File: src/rtl/imem_loader.sv
// Boot loader: fills byte-wide instruction memory from a framed byte stream
// (16-bit length, payload, checksum) and holds the CPU until a verified load.
module imem_loader #(
    parameter int MEM_BYTES = 512,
    parameter int ADDR_W    = 9
) (
    input  logic              clk,
    input  logic              rst,
    input  logic              load_start,
    input  logic              rx_valid,
    input  logic [7:0]        rx_data,
    output logic              rx_ready,
    output logic              mem_we,
    output logic [ADDR_W-1:0] mem_waddr,
    output logic [7:0]        mem_wdata,
    output logic              cpu_hold,
    output logic              load_done,
    output logic              load_err,
    output logic [ADDR_W:0]   byte_count
);

    typedef enum logic [2:0] {
        IDLE,
        LEN_LO,
        LEN_HI,
        DATA,
        CSUM,
        DONE,
        ERR
    } state_e;

    localparam logic [15:0]       MAX_LEN = 16'(MEM_BYTES);
    localparam logic [ADDR_W:0]   CNT_ONE = (ADDR_W+1)'(1);
    localparam logic [ADDR_W-1:0] PTR_ONE = ADDR_W'(1);

    state_e            state_q, state_d;
    logic [7:0]        len_lo_q, len_lo_d;
    logic [ADDR_W:0]   len_q, len_d;
    logic [ADDR_W:0]   byte_count_q, byte_count_d;
    logic [ADDR_W-1:0] ptr_q, ptr_d;
    logic [7:0]        sum_q, sum_d;

    logic        xfer;
    logic [15:0] len_full;
    logic        len_ok;
    logic        last_byte;
    logic [7:0]  sum_next;
    logic        csum_ok;

    assign xfer      = rx_valid & rx_ready;
    assign len_full  = {rx_data, len_lo_q};
    assign len_ok    = (len_full != '0) && (len_full <= MAX_LEN) && (len_full[1:0] == 2'b00);
    assign last_byte = (byte_count_q + CNT_ONE) == len_q;
    assign sum_next  = sum_q + rx_data;
    assign csum_ok   = (sum_next == '0);
    assign byte_count = byte_count_q;

    always_ff @(posedge clk) begin
        if (rst) begin
            state_q <= IDLE;
        end else begin
            state_q <= state_d;
        end
    end

    always_ff @(posedge clk) begin
        if (rst) begin
            len_lo_q     <= '0;
            len_q        <= '0;
            byte_count_q <= '0;
            ptr_q        <= '0;
            sum_q        <= '0;
        end else begin
            len_lo_q     <= len_lo_d;
            len_q        <= len_d;
            byte_count_q <= byte_count_d;
            ptr_q        <= ptr_d;
            sum_q        <= sum_d;
        end
    end

    always_comb begin
        state_d = state_q;
        case (state_q)
            IDLE, DONE, ERR: if (load_start) state_d = LEN_LO;
            LEN_LO:          if (xfer) state_d = LEN_HI;
            LEN_HI:          if (xfer) state_d = len_ok ? DATA : ERR;
            DATA:            if (xfer && last_byte) state_d = CSUM;
            CSUM:            if (xfer) state_d = csum_ok ? DONE : ERR;
            default:         state_d = IDLE;
        endcase
    end

    always_comb begin
        len_lo_d     = len_lo_q;
        len_d        = len_q;
        byte_count_d = byte_count_q;
        ptr_d        = ptr_q;
        sum_d        = sum_q;
        if (xfer) begin
            case (state_q)
                LEN_LO: len_lo_d = rx_data;
                LEN_HI: begin
                    if (len_ok) begin
                        len_d        = len_full[ADDR_W:0];
                        byte_count_d = '0;
                        ptr_d        = '0;
                        sum_d        = '0;
                    end
                end
                DATA: begin
                    byte_count_d = byte_count_q + CNT_ONE;
                    sum_d        = sum_next;
                    // Pointer stops on the final byte so a full-size image never wraps it.
                    if (!last_byte) ptr_d = ptr_q + PTR_ONE;
                end
                default: ;
            endcase
        end
    end

    always_comb begin
        rx_ready  = (state_q == LEN_LO) || (state_q == LEN_HI) ||
                    (state_q == DATA)   || (state_q == CSUM);
        cpu_hold  = (state_q != DONE);
        load_done = (state_q == DONE);
        load_err  = (state_q == ERR);
        mem_we    = (state_q == DATA) && rx_valid;
        mem_waddr = ptr_q;
        mem_wdata = rx_data;
    end

endmodule
File: config.mk
export PLATFORM = asap7
export DESIGN_NAME = imem_loader
export DESIGN_NICKNAME = d
export VERILOG_FILES = /design/src/rtl/imem_loader.sv
export SDC_FILE = /design/constraint.sdc
export NUM_CORES = 1
export LEC_CHECK = 0
export BUFFER_PORTS_ARGS = -buffer_cell BUFx2_ASAP7_75t_R
export CAP_MARGIN = 20
export CORE_MARGIN = 2.5
export CORE_UTILIZATION = 55
export CORNER = BC
export DETAILED_ROUTE_END_ITERATION = 10
export GPL_ROUTABILITY_DRIVEN = 0
export GPL_TIMING_DRIVEN = 0
export HOLD_SLACK_MARGIN = 2.0
export PLACE_DENSITY_LB_ADDON = 0.15
export SYNTH_ARGS = -nofsm -noshare
export SYNTH_HDL_FRONTEND = slang
export SYNTH_SLANG_ARGS = --single-unit
File: constraint.sdc
# times in ps, capacitances in fF
create_clock -name clk -period 456 [get_ports clk]
set_input_delay 22.8 -clock clk [delete_from_list [all_inputs] [get_ports clk]]
set_output_delay 22.8 -clock clk [all_outputs]
set_load 1 [all_outputs]
==> impl_metrics.xml <==
<?xml version="1.0" encoding="UTF-8"?>
<metrics>
  <group name="status">
    <metric name="result_of_the_run" unit="">completed</metric>
  </group>
  <group name="layout">
    <metric name="area_growth" unit="%">13.0</metric>
    <metric name="final_layout_size_suffix_gt1_share" unit="%">43.6</metric>
    <metric name="finish.net_count" unit="">473</metric>
    <metric name="layout.filler_cells" unit="">479</metric>
    <metric name="antenna-diode-count" unit="">0</metric>
    <metric name="postLayoutCellArea" unit="sq um">56.3</metric>
  </group>
  <group name="clock_tree">
    <metric name="htreeDepth" unit="">2</metric>
    <metric name="clk_pin_slew" unit="ps">37</metric>
    <metric name="tritoncts.num_buffers" unit="">5</metric>
    <metric name="tritoncts" unit="">done</metric>
    <metric name="cts_max_path_buffers" unit="">2</metric>
    <metric name="clkSinkCount" unit="">48</metric>
    <metric name="cts.repair_timing.setup_buffer_count" unit="">0</metric>
    <metric name="cts-resized-gates" unit="">0</metric>
    <metric name="buffer_cell_driving_the_clock_tree_root" unit="">BUFx2</metric>
    <metric name="cts.hold.buffers_added" unit="">3</metric>
    <metric name="worst_skew_pair.late_latency" unit="ps">44</metric>
  </group>
  <group name="timing">
    <metric name="slew_violations" unit="">0</metric>
    <metric name="relSlewSlack" unit="%">83.0</metric>
    <metric name="timing.setup.tns" unit="ps">0</metric>
    <metric name="period_share" unit="%">62.3</metric>
    <metric name="grt_setup_unrepaired" unit="">no</metric>
    <metric name="setup_viol" unit="">0</metric>
    <metric name="clock-skew-final" unit="ps">4.59</metric>
    <metric name="tightestPinTransition" unit="ps">54.3</metric>
    <metric name="timing.fmax" unit="GHz">3.52</metric>
    <metric name="final_hold_viol_count" unit="">0</metric>
    <metric name="final.min_clock_period" unit="ps">284</metric>
  </group>
  <group name="logic_synthesis">
    <metric name="synth-seq-area-share" unit="%">28.1</metric>
    <metric name="ys_seq_elements" unit="">48</metric>
    <metric name="postSynth.topFlopCell" unit="">DFFHQNx1</metric>
    <metric name="avgSynthCellArea" unit="sq um">0.123</metric>
    <metric name="yosys_warnings" unit="">1</metric>
    <metric name="synth.top_cells.by_area" unit="">DFFHQNx1, XNOR2x2, NAND2x1, OA211x2, AOI21x1</metric>
    <metric name="synth_cell_area" unit="sq um">49.8</metric>
    <metric name="share_of_synthesized_registers_carrying_an_async_set_or_reset" unit="%">0</metric>
    <metric name="postSynthNetCount" unit="">418</metric>
    <metric name="netlist.top_cell.by_area" unit="">DFFHQNx1</metric>
    <metric name="netlist-cell-type-count" unit="">38</metric>
    <metric name="synth_cells" unit="">405</metric>
    <metric name="yosysTopAreaCellShare" unit="%">28.1</metric>
  </group>
  <group name="die">
    <metric name="fp.dieH" unit="um">14.5</metric>
    <metric name="boundaryPins" unit="">44</metric>
    <metric name="die_w" unit="um">14.5</metric>
    <metric name="floorplan.initialDensity" unit="%">57.4</metric>
    <metric name="floorplan.die_area" unit="sq um">211</metric>
    <metric name="core_area" unit="sq um">86.8</metric>
    <metric name="site_rows" unit="">34</metric>
  </group>
  <group name="placement">
    <metric name="numPortBuffers" unit="">40</metric>
    <metric name="place.detailed.hpwl" unit="um">822</metric>
    <metric name="dpl_cell_area" unit="sq um">54.7</metric>
  </group>
  <group name="detailed_routing">
    <metric name="drt-pass1-iter-count" unit="">4</metric>
    <metric name="total_drc_errors_in_the_routed_layout" unit="">0</metric>
    <metric name="vias" unit="">3754</metric>
    <metric name="routedWlPerCell" unit="um">1.98</metric>
    <metric name="detail_route.wirelength" unit="mm">1.05</metric>
    <metric name="detail-route-antenna-nets" unit="">0</metric>
    <metric name="drt_iter0_drc" unit="">95</metric>
    <metric name="drt-vias-per-instance" unit="">7.10</metric>
  </group>
  <group name="critical_path">
    <metric name="critical_path_class" unit="">flop to primary output</metric>
    <metric name="critPathLaunchType" unit="">flop</metric>
    <metric name="crit_arrival" unit="ps">261</metric>
    <metric name="worst_setup_path_end_kind" unit="">primary output</metric>
    <metric name="r2r_setup_slack" unit="ps">185</metric>
    <metric name="critPathRequiredTime" unit="ps">433</metric>
    <metric name="crit_path_max_fanout" unit="">10</metric>
  </group>
  <group name="pwr">
    <metric name="cellPowerDensity" unit="mW/mm^2">9150</metric>
    <metric name="ir_worst_vdd" unit="mV">2.53</metric>
    <metric name="p_leak" unit="uW">0.0384</metric>
  </group>
  <group name="grt">
    <metric name="grt_first_pass_wirelength" unit="mm">1.68</metric>
    <metric name="globalRoute.totalOverflow" unit="">0</metric>
    <metric name="pin_count_of_the_biggest_net_entering_global_routing" unit="">17</metric>
    <metric name="via_count_of_the_first_global_routing_pass" unit="">3409</metric>
    <metric name="groute.usage.overall" unit="%">5.96</metric>
  </group>
  <group name="run">
    <metric name="number_of_maximum_capacitance_violations" unit="">0</metric>
  </group>
  <group name="worst_hold_path">
    <metric name="holdCritPathClass" unit="">primary input to flop</metric>
  </group>
</metrics>
==> report_power, final <==
part | leakage, uW | total (uW) | internal, uW | switching, uW
logic | 0.0297 | 212 | 103 | 109
registers | 0.00790 | 196 | 180 | 15.5
clock network | 0.000821 | 108 | 48.1 | 59.6
total | 0.0384 | 515 | 332 | 184
==> cell usage after synthesis (2+ instances only) <==
master and count:
AND2x2 16, AND3x1 14, AND4x1 6, AND5x1 2
AO21x1 19, AO221x1 6, AO22x1 3, AO31x2 4
AOI211x1 2, AOI21x1 19, BUFx2 28, BUFx3 3
BUFx6f 3, DFFHQNx1 48, INVx1 49, MAJx2 4
NAND2x1 36, NOR2x1 6, OA211x2 23, OA21x2 11
OA22x2 3, OA31x2 4, OAI21x1 8, OR2x2 11
OR3x1 20, OR3x2 2, OR4x1 10, OR5x1 7
XNOR2x1 2, XNOR2x2 23, XOR2x2 6
==> stage by stage <==
step	utilization, %	setup WS [ps]	instances	total power, uW	hold WS [ps]
finish	64.9	172	529	515	6.09
global route	64.9	161	529	532	3.41
CTS	64.5	174	524	516	2.03
detailed placement	63.1	191	513	413	43.5
global placement	63.1	191	513	412	42.5
floorplan	-	204	405	380	33.9
==> state kept, by name, indices dropped and copies added (netlist names) <==
name and flops:
len_lo_q 8, mem_waddr 9, byte_count 10, sum_q 8, state_q 3, len_q 10
==> logic make-up (layout without fill, tap and decap cells) <==
kind of cell / count (synthesis) / in the layout / share of synthesized area [%]
adder cells (fa/ha/maj): 5 / 5 / 1.46
flip-flops: 48 / 48 / 28.1
AND/OR/NAND/NOR: 134 / 134 / 25.0
XOR/XNOR: 31 / 31 / 10.0
AO/OA/AOI/OAI: 104 / 104 / 25.6
buffers and inverters: 83 / 139 / 9.80
==> layout by cell type, fill, tap and decap left out, drive strengths merged, types with 3 or more instances in the layout <==
master   n
AO221    6
AND3    14
OR2     11
AO31     4
NAND2   36
AO21    19
NOR2     6
OA211   23
AND4     7
AND2    17
XOR2     6
BUF     88
XNOR2   25
OA31     4
OA21    11
OA22     3
MAJ      4
OR4     10
OR3     23
INV     51
DFFHQN  48
AO22     3
OAI21    8
OR5      7
AOI21   19
==> area by class of cell <==
cell class	count	area [sq um]	share of cell area, %
multi-input cells	274	31.0	55.0
flip-flops and latches	48	14.0	24.9
repair buffers	48	3.50	6.21
plain buffers	34	2.74	4.87
inverters	49	2.14	3.81
well taps	68	1.98	3.52
clock buffers	6	0.802	1.42
clock inverters	2	0.190	0.337
==> path summary, 6_finish.rpt <==
check	startpoint	cells after the start	to
max	state_q[0]$_SDFFE_PP0P_	7	mem_we
min	rx_data[3]	2	len_lo_q[3]$_SDFFE_PP0P_
max reg2reg	byte_count[1]$_SDFFE_PP0P_	10	mem_waddr[6]$_SDFFE_PP0P_
min reg2reg	len_q[0]$_SDFFE_PP0P_	2	len_q[0]$_SDFFE_PP0P_
==> worst max-delay path: stages, from the launching register on <==
cell      delay [ps]
DFFHQNx1          57
INVx1             15
BUFx2             27
AND3x1            20
BUFx2             24
NAND2x1           27
INVx1             25
BUFx2             19
==> per-layer routing <==
metal / up-vias / wire, um / track usage [%]
M1: 1499 / - / -
M3: 210 / 509 / 12.1
M6: 0 / 0 / 0
M5: 0 / 24 / 1.09
M4: 27 / 99 / 2.34
M2: 2018 / 417 / 13.2
M7: - / 0 / 0
(Power assumes the default switching activity.)
